===== config.mk =====
export PLATFORM = ihp-sg13g2
export DESIGN_NAME = z16_fetch_unit
export DESIGN_NICKNAME = d
export VERILOG_FILES = /design/src/rtl/z16_pkg.sv /design/src/rtl/z16_fetch_fifo.sv /design/src/rtl/z16_fetch_unit.sv
export SDC_FILE = /design/constraint.sdc
export NUM_CORES = 1
export LEC_CHECK = 0
export BUFFER_PORTS_ARGS = -buffer_cell sg13g2_buf_1
export CAP_MARGIN = 10
export CELL_PAD_IN_SITES_DETAIL_PLACEMENT = 1
export CELL_PAD_IN_SITES_GLOBAL_PLACEMENT = 1
export CORE_ASPECT_RATIO = 2
export CORE_MARGIN = 18
export CORE_UTILIZATION = 46
export CTS_BUF_LIST = sg13g2_buf_4 sg13g2_buf_8 sg13g2_buf_16
export CTS_CLUSTER_SIZE = 8
export DETAILED_ROUTE_END_ITERATION = 10
export PLACE_DENSITY_LB_ADDON = 0.1
export SYNTH_ARGS = -nofsm -noshare
export SYNTH_HDL_FRONTEND = slang
export SYNTH_SLANG_ARGS = --single-unit

===== constraint.sdc =====
create_clock -name i_clk -period 2.8 [get_ports i_clk]
set_clock_uncertainty 0.1 [all_clocks]
set_input_delay 0.28 -clock i_clk [delete_from_list [all_inputs] [get_ports i_clk]]
set_output_delay 0.28 -clock i_clk [all_outputs]
set_load 0.05 [all_outputs]

===== src/rtl/z16_pkg.sv =====
// Shared definitions for the Z16 fetch path: word widths, fetch FSM encodings
// and the sequential-PC helper.
package z16_pkg;

   localparam int Z16_WORD_W  = 16;
   localparam int Z16_ENTRY_W = 2 * Z16_WORD_W;
   localparam logic [Z16_WORD_W-1:0] Z16_NOP = 16'h0000;

   typedef enum logic [1:0] {
      S_IDLE   = 2'd0,
      S_RUN    = 2'd1,
      S_HALTED = 2'd2
   } fetch_state_e;

   // Instructions are 2 bytes; the 16-bit add wraps FFFE -> 0000 naturally.
   function automatic logic [Z16_WORD_W-1:0] z16_next_pc(input logic [Z16_WORD_W-1:0] pc);
      return pc + 16'd2;
   endfunction

endpackage


===== src/rtl/z16_fetch_fifo.sv =====
// Circular prefetch buffer of {pc, instr} entries. Flush wins over push/pop;
// the head entry is presented straight from storage.
module z16_fetch_fifo
   import z16_pkg::*;
#(
   parameter int DEPTH = 2
) (
   input  logic                   i_clk,
   input  logic                   i_rst,
   input  logic                   i_push,
   input  logic                   i_pop,
   input  logic                   i_flush,
   input  logic [Z16_ENTRY_W-1:0] i_data,
   output logic                   o_full,
   output logic                   o_empty,
   output logic [Z16_ENTRY_W-1:0] o_head
);

   localparam int PTR_W = (DEPTH > 1) ? $clog2(DEPTH) : 1;

   logic [PTR_W-1:0]       rd_ptr_q, wr_ptr_q;
   logic [PTR_W:0]         count_q;
   logic [Z16_ENTRY_W-1:0] entry_w [DEPTH];
   logic                   wr_en;

   assign wr_en   = i_push && !i_flush;
   assign o_full  = (count_q == (PTR_W+1)'(DEPTH));
   assign o_empty = (count_q == '0);
   assign o_head  = entry_w[rd_ptr_q];

   for (genvar gi = 0; gi < DEPTH; gi++) begin : g_entry
      logic [Z16_ENTRY_W-1:0] entry_q;

      always_ff @(posedge i_clk or posedge i_rst) begin
         if (i_rst) begin
            entry_q <= {{Z16_WORD_W{1'b0}}, Z16_NOP};
         end else if (wr_en && (wr_ptr_q == PTR_W'(gi))) begin
            entry_q <= i_data;
         end
      end

      assign entry_w[gi] = entry_q;
   end

   always_ff @(posedge i_clk or posedge i_rst) begin
      if (i_rst) begin
         rd_ptr_q <= '0;
         wr_ptr_q <= '0;
         count_q  <= '0;
      end else if (i_flush) begin
         rd_ptr_q <= '0;
         wr_ptr_q <= '0;
         count_q  <= '0;
      end else begin
         if (i_push) wr_ptr_q <= wr_ptr_q + 1'b1;
         if (i_pop)  rd_ptr_q <= rd_ptr_q + 1'b1;
         case ({i_push, i_pop})
            2'b10:   count_q <= count_q + 1'b1;
            2'b01:   count_q <= count_q - 1'b1;
            default: count_q <= count_q;
         endcase
      end
   end

   a_no_overflow: assert property (@(posedge i_clk) disable iff (i_rst)
      !(i_push && !i_flush && o_full && !i_pop));
   a_no_underflow: assert property (@(posedge i_clk) disable iff (i_rst)
      !(i_pop && !i_flush && o_empty));

endmodule


===== src/rtl/z16_fetch_unit.sv =====
// Z16 instruction-fetch sequencer: owns the fetch PC, drives the zero-latency ROM
// and streams {pc, instr} to decode through the prefetch buffer.
module z16_fetch_unit
   import z16_pkg::*;
#(
   parameter int          DEPTH    = 2,
   parameter logic [15:0] RESET_PC = 16'h0000
) (
   input  logic        i_clk,
   input  logic        i_rst,
   input  logic        i_start,
   input  logic        i_halt,
   input  logic        i_redirect,
   input  logic [15:0] i_target,
   output logic [15:0] o_imem_addr,
   input  logic [15:0] i_imem_instr,
   output logic        o_valid,
   input  logic        i_ready,
   output logic [15:0] o_instr,
   output logic [15:0] o_pc,
   output logic        o_busy
);

   fetch_state_e           state_q, state_d;
   logic [15:0]            pc_q, pc_d;
   logic                   run, pop, fetch, flush;
   logic                   buf_full, buf_empty;
   logic [Z16_ENTRY_W-1:0] head;

   assign run   = (state_q == S_RUN);
   assign pop   = o_valid && i_ready;
   // The word on the ROM bus this cycle is dropped when redirecting or halting.
   assign fetch = run && !i_redirect && !i_halt && (!buf_full || pop);
   assign flush = run && i_redirect;

   z16_fetch_fifo #(
      .DEPTH (DEPTH)
   ) u_fifo (
      .i_clk   (i_clk),
      .i_rst   (i_rst),
      .i_push  (fetch),
      .i_pop   (pop),
      .i_flush (flush),
      .i_data  ({pc_q, i_imem_instr}),
      .o_full  (buf_full),
      .o_empty (buf_empty),
      .o_head  (head)
   );

   always_ff @(posedge i_clk or posedge i_rst) begin
      if (i_rst) begin
         state_q <= S_IDLE;
         pc_q    <= RESET_PC;
      end else begin
         state_q <= state_d;
         pc_q    <= pc_d;
      end
   end

   always_comb begin
      state_d = state_q;
      case (state_q)
         S_IDLE:   if (i_start) state_d = S_RUN;
         S_RUN:    if (i_halt)  state_d = S_HALTED;
         S_HALTED: state_d = S_HALTED;
         default:  state_d = S_IDLE;
      endcase
   end

   always_comb begin
      pc_d = pc_q;
      if (i_redirect) begin
         pc_d = i_target & 16'hFFFE;
      end else if (fetch) begin
         pc_d = z16_next_pc(pc_q);
      end
   end

   assign o_imem_addr = pc_q;
   assign o_valid     = !buf_empty;
   assign o_pc        = head[Z16_ENTRY_W-1:Z16_WORD_W];
   assign o_instr     = head[Z16_WORD_W-1:0];
   assign o_busy      = run;

endmodule


==> results.yml, run 1 <==
clocking:
  clock_latency_ns: 0.29
  cts_inserted_buffers: 17
  ctsResizeCount: 0
  postCtsSetupRepairBufs: 0
  htree_num_levels: 4
  clockBufferDepth: 2
  cts_sinks: 83
  cts_tree: "built"
  cts_hold_buf: 0
  path_clk_slew_ns: 0.03
  clockRootBuffer: "buf_8"
detailed_routing:
  wl_per_cell_um: 30.16
  drtPass1Iterations: 4
  viasPerCell: 6.049
  drc_errors: 0
  vias: 2704
  wl_um: 13480
  initialDrtViolationCount: 112
  ant_nets: 0
global_routing:
  grt_pass1_wl_um: 21200
  overflow: 0
  grt_usage: 0.07351
  grt_max_degree: 17
  first_global_vias: 3029
  antenna_found_initial: 0
synthesis:
  ys_seq_area_frac: 0.5635
  synth_top_flop_cell: "dfrbpq_1"
  postSynthCellCount: 315
  yosysWarnings: 1
  syn_area_um2: 7216
  yosysTopAreaCell: "dfrbpq_1"
  synth_area_leaders: "dfrbpq_1, mux2_1, o21ai_1"
  avgSynthCellArea_um2: 22.91
  ys_types: 31
  ys_seq_elements: 83
  netlist.area_leader.share: 0.5635
placement:
  post-dp-hpwl_um: 10500
  place_congestion: 0.4990
  portBuffers: 84
  dpl_cell_area_um2: 7851
  placed_cells: 417
  place_ws_ns: 0.8611
worst_setup_path:
  r2r_cells: 7
  critPathRequiredTime_ns: 2.42
  critical_path_class: "flip-flop to primary output"
  crit_arrival_ns: 1.49
  endpoint_kind: "primary output"
  startpoint_type: "flip-flop"
  crit_path_max_fanout: 8
outcome:
  status: "finished with violations"
  violations: "fanout limit"
die:
  ios: 88
  rows: 46
  fp.dieW_um: 124.6
  taps: 0
  coreArea_um2: 15360
  die-area_um2: 26550
  start_util: 0.4699
  fp.dieH_um: 213.1
timing:
  whs_ns: 0.04793
  min_period_ns: 1.875
  fin_ws_ns: 0.9253
  hold_violations: 0
  drv_slew: 0
  finalSetupViolations: 0
  drv_fanout: 1
  finalSetupTns_ns: 0
  rsz0062_at_grt: "no"
  max_freq_mhz: 533.4
  post-route-period-util: 0.6695
  relSlewSlack: 0.8867
  worst_slew_pin_slew_ns: 0.2841
cells_and_area:
  final_layout_size_suffix_gt1_frac: 0.06264
  finalNetCount: 474
  antenna_cells: 0
  final_area_um2: 8671
  final_cell_count_no_fill: 447
  fin_util: 0.5646
  areaGrowthSynthToFinish_pct: 20.17
pwr:
  ir_drop_uv: 4158
  p_leak_nw: 439.5
  totalPowerFinal_mw: 5.033
  power_density_nw_per_um2: 580.5
min_path:
  hold_depth: 3
  hold_path_class: "input port to flip-flop"
flow_run:
  maxCapViolations: 0
==> kinds of logic (layout without fill, tap and decap cells) <==
kind of cell,after synthesis,after routing,synth area share
compound gates,28,28,0.03695
flops,83,83,0.5635
simple gates,70,70,0.09429
xor+xnor,15,15,0.03017
mux,94,94,0.2369
buf+inv,24,155,0.03721
other cells,1,2,0.001006
==> cells in the final DEF, fill, tap and decap left out, drive strengths merged <==
cell | netlist | routed
a22oi | 2 | 2
nor4 | 8 | 8
nor3 | 7 | 7
mux2 | 94 | 94
tielo | 1 | 2
or2 | 2 | 2
o21ai | 22 | 22
and2 | 3 | 3
nor2b | 1 | 1
xor2 | 5 | 5
inv | 6 | 19
nand4 | 7 | 7
nor2 | 3 | 3
xnor2 | 10 | 10
nand2b | 9 | 9
nand3 | 4 | 4
a221oi | 1 | 1
buf | 18 | 136
nand2 | 25 | 25
a21oi | 2 | 2
and4 | 1 | 1
dfrbpq | 83 | 83
a21o | 1 | 1
==> routing by layer <==
layer | part of all wire | wire length (um) | up-vias | global-route usage
Metal5 | 0 | 0 | - | 0
Metal4 | 0.0066 | 89 | 0 | 0
Metal3 | 0.43 | 5850 | 24 | 0.1086
Metal2 | 0.56 | 7542 | 1241 | 0.1966
Metal1 | - | - | 1439 | -
==> synthesized netlist by cell type (all sizes together), types with 2 or more instances <==
cell     n
mux2    94
nand3    4
or2      2
and2     3
nand4    7
nor2     3
nand2b   9
nand2   25
nor3     7
o21ai   22
inv      6
xnor2   10
buf     18
xor2     5
nor4     8
a22oi    2
a21oi    2
dfrbpq  83
==> state kept, by name, indices dropped and copies added (netlist names) <==
name / flops
u_fifo.count_q: 2
state_q: 2
u_fifo.rd_ptr_q: 1
o_imem_addr: 15
u_fifo.g_entry.entry_q: 62
u_fifo.wr_ptr_q: 1
==> report_power, final <==
part	total [mW]	switching (mW)	internal (mW)
sequential	2.41	0.180	2.23
clock	1.25	0.385	0.868
combinational	1.37	0.825	0.546
total	5.03	1.39	3.64
==> cell type report <==
| class | count | area [um^2] |
|---|---|---|
| inverters | 6 | 32.66 |
| clock buffers | 17 | 749.3 |
| repair buffers | 119 | 863.7 |
| fillers | 938 | 6686 |
| multi-input cells | 207 | 2874 |
| clock inverters | 13 | 70.76 |
| flip-flops and latches | 83 | 4066 |
| tie cells | 2 | 14.52 |
==> worst paths after layout <==
check	start	to	slack, ns
min in group asynchronous	i_rst	u_fifo.g_entry[1].entry_q[3]	0.21
worst min register to register	state_q[1]	state_q[0]	0.17
max in group asynchronous	i_rst	u_fifo.g_entry[0].entry_q[27]	1.66
worst max register to register	state_q[1]	u_fifo.g_entry[1].entry_q[15]	0.99
worst min-delay path	i_target[5]	o_imem_addr[5]	0.05
worst max-delay path	u_fifo.rd_ptr_q	o_instr[1]	0.93
==> worst max-delay path, stage by stage (launching register included) <==
cell      delay, ns
dfrbpq_1       0.31
buf_1          0.23
buf_1          0.26
mux2_1         0.22
buf_1          0.18
Note: power is estimated with default switching activity, not from simulation.
==> inputs of run 2 (changes only) <==
- ABC_AREA: not set -> 1
- CORE_UTILIZATION: 46 -> 39
- clock period: 2.8 -> 1.5 ns (I/O delays scaled with it)
==> run 2 against run 1 <==
Net effect:
- the run still ends with fanout limit unresolved
- sequential power grew 83%
- die area grew 11%
- via count grew 20%
- global-route usage shrank 0.37 points
- combinational power grew 110%
- wire length grew 7.6%
- setup slack lost 0.80 ns
- synthesized area shrank 2.6%
- final cell count grew 33%
- utilization shrank 2.1 points
- total power grew 91%
- cell area grew 9.9%
- largest cell class unchanged
==> results.yml, run 2 <==
outcome:
  status: "finished with violations"
  violations: "fanout limit"
die:
  taps: 0
  fp.dieW_um: 130.9
  fp.dieH_um: 225.8
  start_util: 0.4011
  coreArea_um2: 17510
  rows: 49
  die-area_um2: 29560
  ios: 88
global_routing:
  overflow: 0
  first_global_vias: 3557
  grt_usage: 0.06985
  grt_max_degree: 17
  antenna_found_initial: 0
  grt_pass1_wl_um: 22920
cells_and_area:
  fin_util: 0.5441
  areaGrowthSynthToFinish_pct: 35.64
  finalNetCount: 620
  top_register: "u_fifo.g_entry.entry_q"
  antenna_cells: 0
  final_cell_mix: "buf_1, nand2_1, dfrbpq_1"
  final_layout_size_suffix_gt1_frac: 0.1109
  final_cell_count_no_fill: 595
  layout_commonest_cell: "buf_1"
  largest_reg_flops: 62
worst_setup_path:
  endpoint_kind: "flip-flop"
  critPathRequiredTime_ns: 1.58
  r2r_slack_ns: 0.12
  r2r-end: "o_imem_addr[15]"
  critical_path_class: "flip-flop to flip-flop"
  crit_arrival_ns: 1.45
  r2r_start: "o_imem_addr[1]"
  crit_path_max_fanout: 4
  r2r_cells: 10
  startpoint_type: "flip-flop"
detailed_routing:
  wl_per_cell_um: 24.39
  ant_nets: 0
  drtPass1Iterations: 4
  vias: 3258
  drc_errors: 0
  viasPerCell: 5.476
  wl_metal3_um: 6009
  metal4_length_um: 52
  wl_um: 14510
  wl_metal2_um: 8448
  initialDrtViolationCount: 117
timing:
  post-route-period-util: 0.9181
  drv_slew: 0
  drv_fanout: 1
  finalSetupViolations: 0
  relSlewSlack: 0.9014
  min_period_ns: 1.377
  hold_violations: 0
  max_freq_mhz: 726.2
  fin_ws_ns: 0.1229
  worst_slew_pin_slew_ns: 0.2472
synthesis:
  yosysMostFrequentCell: "nand2_1"
  ys_seq_area_frac: 0.5788
  ys_top_cells_by_count: "nand2_1, dfrbpq_1, o21ai_1"
  yosysWarnings: 1
  postSynthCellCount: 404
  synth_top_flop_cell: "dfrbpq_1"
  avgSynthCellArea_um2: 17.39
  syn_area_um2: 7025
  ys_seq_elements: 83
  ys_types: 25
  synth_area_leaders: "dfrbpq_1, o21ai_1, nand2_1"
  netlist.area_leader.share: 0.5788
  yosysTopAreaCell: "dfrbpq_1"
pwr:
  p_leak_nw: 516.1
  power_density_nw_per_um2: 1008
  ir_drop_uv: 22800
  totalPowerFinal_mw: 9.609
clocking:
  cts_inserted_buffers: 17
  cts_tree: "built"
  htree_num_levels: 4
  clockRootBuffer: "buf_8"
  cts_sinks: 83
  clockBufferDepth: 2
  clock_latency_ns: 0.30
  path_clk_slew_ns: 0.03
min_path:
  hold_path_class: "input port to async pin"
placement:
  place_ws_ns: 0.07352
  place_congestion: 0.5462
  placed_cells: 524
  portBuffers: 84
  post-dp-hpwl_um: 11290
flow_run:
  maxCapViolations: 0
-- run 2: cell types whose count changed after synthesis, sizes merged, moves of 7 or more --
cell / before / now
a22oi: 2 / 9
inv: 6 / 43
mux2: 94 / 31
nand2: 25 / 92
nand2b: 9 / 1
nand3: 4 / 13
nor4: 8 / 0
o21ai: 22 / 73
-- run 2: how the worst max path moves through the flow --
stage,slack (ns),start,to,cells past startpoint
2_1_floorplan,-0.12,o_imem_addr[2],o_imem_addr[15],10
3_5_place_dp,0.07,state_q[0],u_fifo.g_entry[1].entry_q[12],10
5_1_grt,-0.008,o_imem_addr[1],o_imem_addr[15],10
4_1_cts,0.005,u_fifo.rd_ptr_q,o_instr[0],3
6_report,0.12,o_imem_addr[1],o_imem_addr[15],10
3_3_place_gp,0.11,o_imem_addr[1],o_imem_addr[15],10
-- run 2: final cells by class --
cell class | instances | area [um^2]
Timing Repair Buffer | 182 | 1838
Sequential cell | 83 | 4075
Inverter | 43 | 246.8
Fill cell | 1152 | 7985
Multi-Input combinational cell | 253 | 2524
Clock buffer | 17 | 749.3
Tie cell | 2 | 14.52
Clock inverter | 15 | 81.65
-- run 2: metal layers --
layer / GRT usage / share of wire / vias up
Metal3: 0.1015 / 0.41 / 15
Metal5: 0 / 0.00021 / -
Metal2: 0.1892 / 0.58 / 1473
Metal1: - / - / 1768
Metal4: 0 / 0.0036 / 2
-- run 2: cells by family (layout without fill, tap and decap cells) --
group | after synthesis | in the layout | share of synthesized area
buffers and inverters | 67 | 257 | 0.06302
and+or+nand+nor | 125 | 125 | 0.1423
DFF | 83 | 83 | 0.5788
other | 1 | 2 | 0.001033
muxes | 31 | 31 | 0.08007
xor gates and xnor gates | 8 | 8 | 0.01653
AOI/OAI and AO/OA | 89 | 89 | 0.1182
-- run 2: worst max-delay path: stages (launching register included) --
cell      delay (ns)
dfrbpq_2        0.20
nand2_2         0.06
nor3_2          0.09
nand4_1         0.17
nor3_2          0.12
nand3_1         0.14
nor3_2          0.17
nand2_2         0.09
nand2_2         0.04
nand3_1         0.07
nand2_1         0.04
-- run 2: stage by stage --
step / setup TNS (ns) / hold slack (ns) / instance area (um^2)
after floorplan: -0.2615 / 0.1574 / 7042
after global placement: 0 / 0.1759 / 8067
after detailed placement: 0 / 0.1811 / 8067
after CTS: 0 / 0.02531 / 9458
after global routing: -0.01077 / 0.02960 / 9529
final: 0 / 0.02144 / 9529
-- run 2: report_power, final --
| part | switching (mW) | internal [mW] | total, mW |
|---|---|---|---|
| sequential | 0.302 | 4.12 | 4.42 |
| combinational | 1.72 | 1.12 | 2.84 |
| clock | 0.724 | 1.62 | 2.35 |
-- run 2: what timing repair did --
item / CTS / global route
setup buffers: 0 / 5
endpoints found under the setup margin: 16 / 79
gates resized for setup: 3 / 12
hold endpoints to repair: 49 / 0
hold buffers: 34 / 0
==> inputs of run 3 (changes only) <==
- CTS_BUF_LIST: sg13g2_buf_4 sg13g2_buf_8 sg13g2_buf_16 -> not set
==> run 3 against run 2 <==
Net effect:
- sequential share of layout area about the same
- highest routed layer unchanged
- setup slack barely moved
- largest power group unchanged
- the flow still finishes with violations (fanout limit)
- wire length is essentially flat
- global-route usage unchanged
==> results.yml, run 3 (synthesis gave the netlist of run 2 again) <==
outcome:
  violations: "fanout limit"
  status: "finished with violations"
timing:
  max_freq_mhz: 726.2
  worst_slew_pin_slew_ns: 0.2472
  drv_fanout: 1
  min_period_ns: 1.377
  hold_violations: 0
  drv_slew: 0
  post-route-period-util: 0.9181
  relSlewSlack: 0.9014
  whs_ns: 0.02153
  fin_ws_ns: 0.1229
  finalSetupViolations: 0
global_routing:
  grt_pass1_wl_um: 22920
  antenna_found_initial: 0
  grt_max_degree: 17
  overflow: 0
  grt_usage: 0.06985
  first_global_vias: 3557
cells_and_area:
  final_layout_size_suffix_gt1_frac: 0.1109
  top_register: "u_fifo.g_entry.entry_q"
  finalNetCount: 620
  areaGrowthSynthToFinish_pct: 35.69
  layout_commonest_cell: "buf_1"
  final_area_um2: 9533
  antenna_cells: 0
  largest_reg_flops: 62
  final_cell_mix: "buf_1, nand2_1, dfrbpq_1"
min_path:
  hold_path_class: "input port to async pin"
worst_setup_path:
  endpoint_kind: "flip-flop"
  critical_path_class: "flip-flop to flip-flop"
  max_stage_delay_ns: 0.20
  r2r_cells: 10
  crit_path_max_fanout: 4
  startpoint_type: "flip-flop"
  crit_path_top_delay_cell: "dfrbpq_2"
  critPathRequiredTime_ns: 1.58
  worstPathCellList: "nand2_2, nor3_2, nand4_1, nor3_2, nand3_1, nor3_2, nand2_2, nand2_2, nand3_1, nand2_1"
  r2r_slack_ns: 0.12
  crit_arrival_ns: 1.45
flow_run:
  maxCapViolations: 0
clocking:
  clockRootBuffer: "buf_8"
  path_clk_slew_ns: 0.03
  htree_num_levels: 4
  cts_tree: "built"
  cts_sinks: 83
  clockBufferDepth: 2
  cts_inserted_buffers: 17
  clock_latency_ns: 0.30
placement:
  place_ws_ns: 0.07352
  place_congestion: 0.5462
  portBuffers: 84
  dpl_cell_area_um2: 8067
  post-dp-hpwl_um: 11290
die:
  start_util: 0.4011
  taps: 0
  die-area_um2: 29560
  coreArea_um2: 17510
  rows: 49
  fp.dieH_um: 225.8
  ios: 88
  fp.dieW_um: 130.9
pwr:
  ir_drop_uv: 22800
  p_leak_nw: 516.1
  totalPowerFinal_mw: 9.618
  power_density_nw_per_um2: 1009
detailed_routing:
  wl_per_cell_um: 24.39
  initialDrtViolationCount: 124
  viasPerCell: 5.472
  drc_errors: 0
  vias: 3256
  drtPass1Iterations: 4
  wl_um: 14510
  ant_nets: 0
==> run 3: changes by cell type in the layout (fill, tap and decap cells not counted), sizes merged <==
cell | before | now
buf | 165 | 167
inv | 58 | 56
==> run 3: area by class of cell <==
type	count	area [um^2]
clock buffer	19	763.9
inverter	43	246.8
tie	2	14.52
timing repair buffer	182	1838
clock inverter	13	70.76
fill	1150	7982
sequential	83	4075
multi-input combinational	253	2524
==> run 3: repair_timing <==
item                       CTS  global route
hold endpoints to repair    49             0
hold buffers                34             0
setup endpoints to repair   16            79
setup buffers                0             5
gates resized for setup      3            12
pin swaps                    0             0
==> run 3: worst paths after layout <==
kind                                            endpoint                         start
max                                      o_imem_addr[15]                o_imem_addr[1]
min                        u_fifo.g_entry[1].entry_q[14]                         i_rst
max reg2reg                              o_imem_addr[15]                o_imem_addr[1]
min reg2reg                 u_fifo.g_entry[1].entry_q[1]  u_fifo.g_entry[1].entry_q[1]
max in group asynchronous   u_fifo.g_entry[0].entry_q[4]                         i_rst
min in group i_clk                       u_fifo.rd_ptr_q                       i_ready
==> run 3: metal layers <==
metal / wire length (um) / global-route usage
Metal2: 8447 / 0.1892
Metal3: 6008 / 0.1015
Metal4: 55 / 0
Metal5: 3 / 0
==> run 3: critical path: cells and delay by family, from the launching register on <==
family / cells / cell delay [ns]
flip-flops: 1 / 0.20
AND/OR/NAND/NOR: 10 / 0.99
==> run 3: power breakdown <==
part           switching (mW)  internal (mW)  total [mW]
clock                   0.722           1.64        2.36
combinational            1.72           1.12        2.84
sequential              0.302           4.12        4.42
==> run 3: through the flow <==
step	std cells	utilization	setup TNS, ns
finish	595	0.5443	0
global placement	524	0.4606	0
floorplan	405	-	-0.2615
CTS	590	0.5402	0
detailed placement	524	0.4606	0
global route	595	0.5443	-0.01077
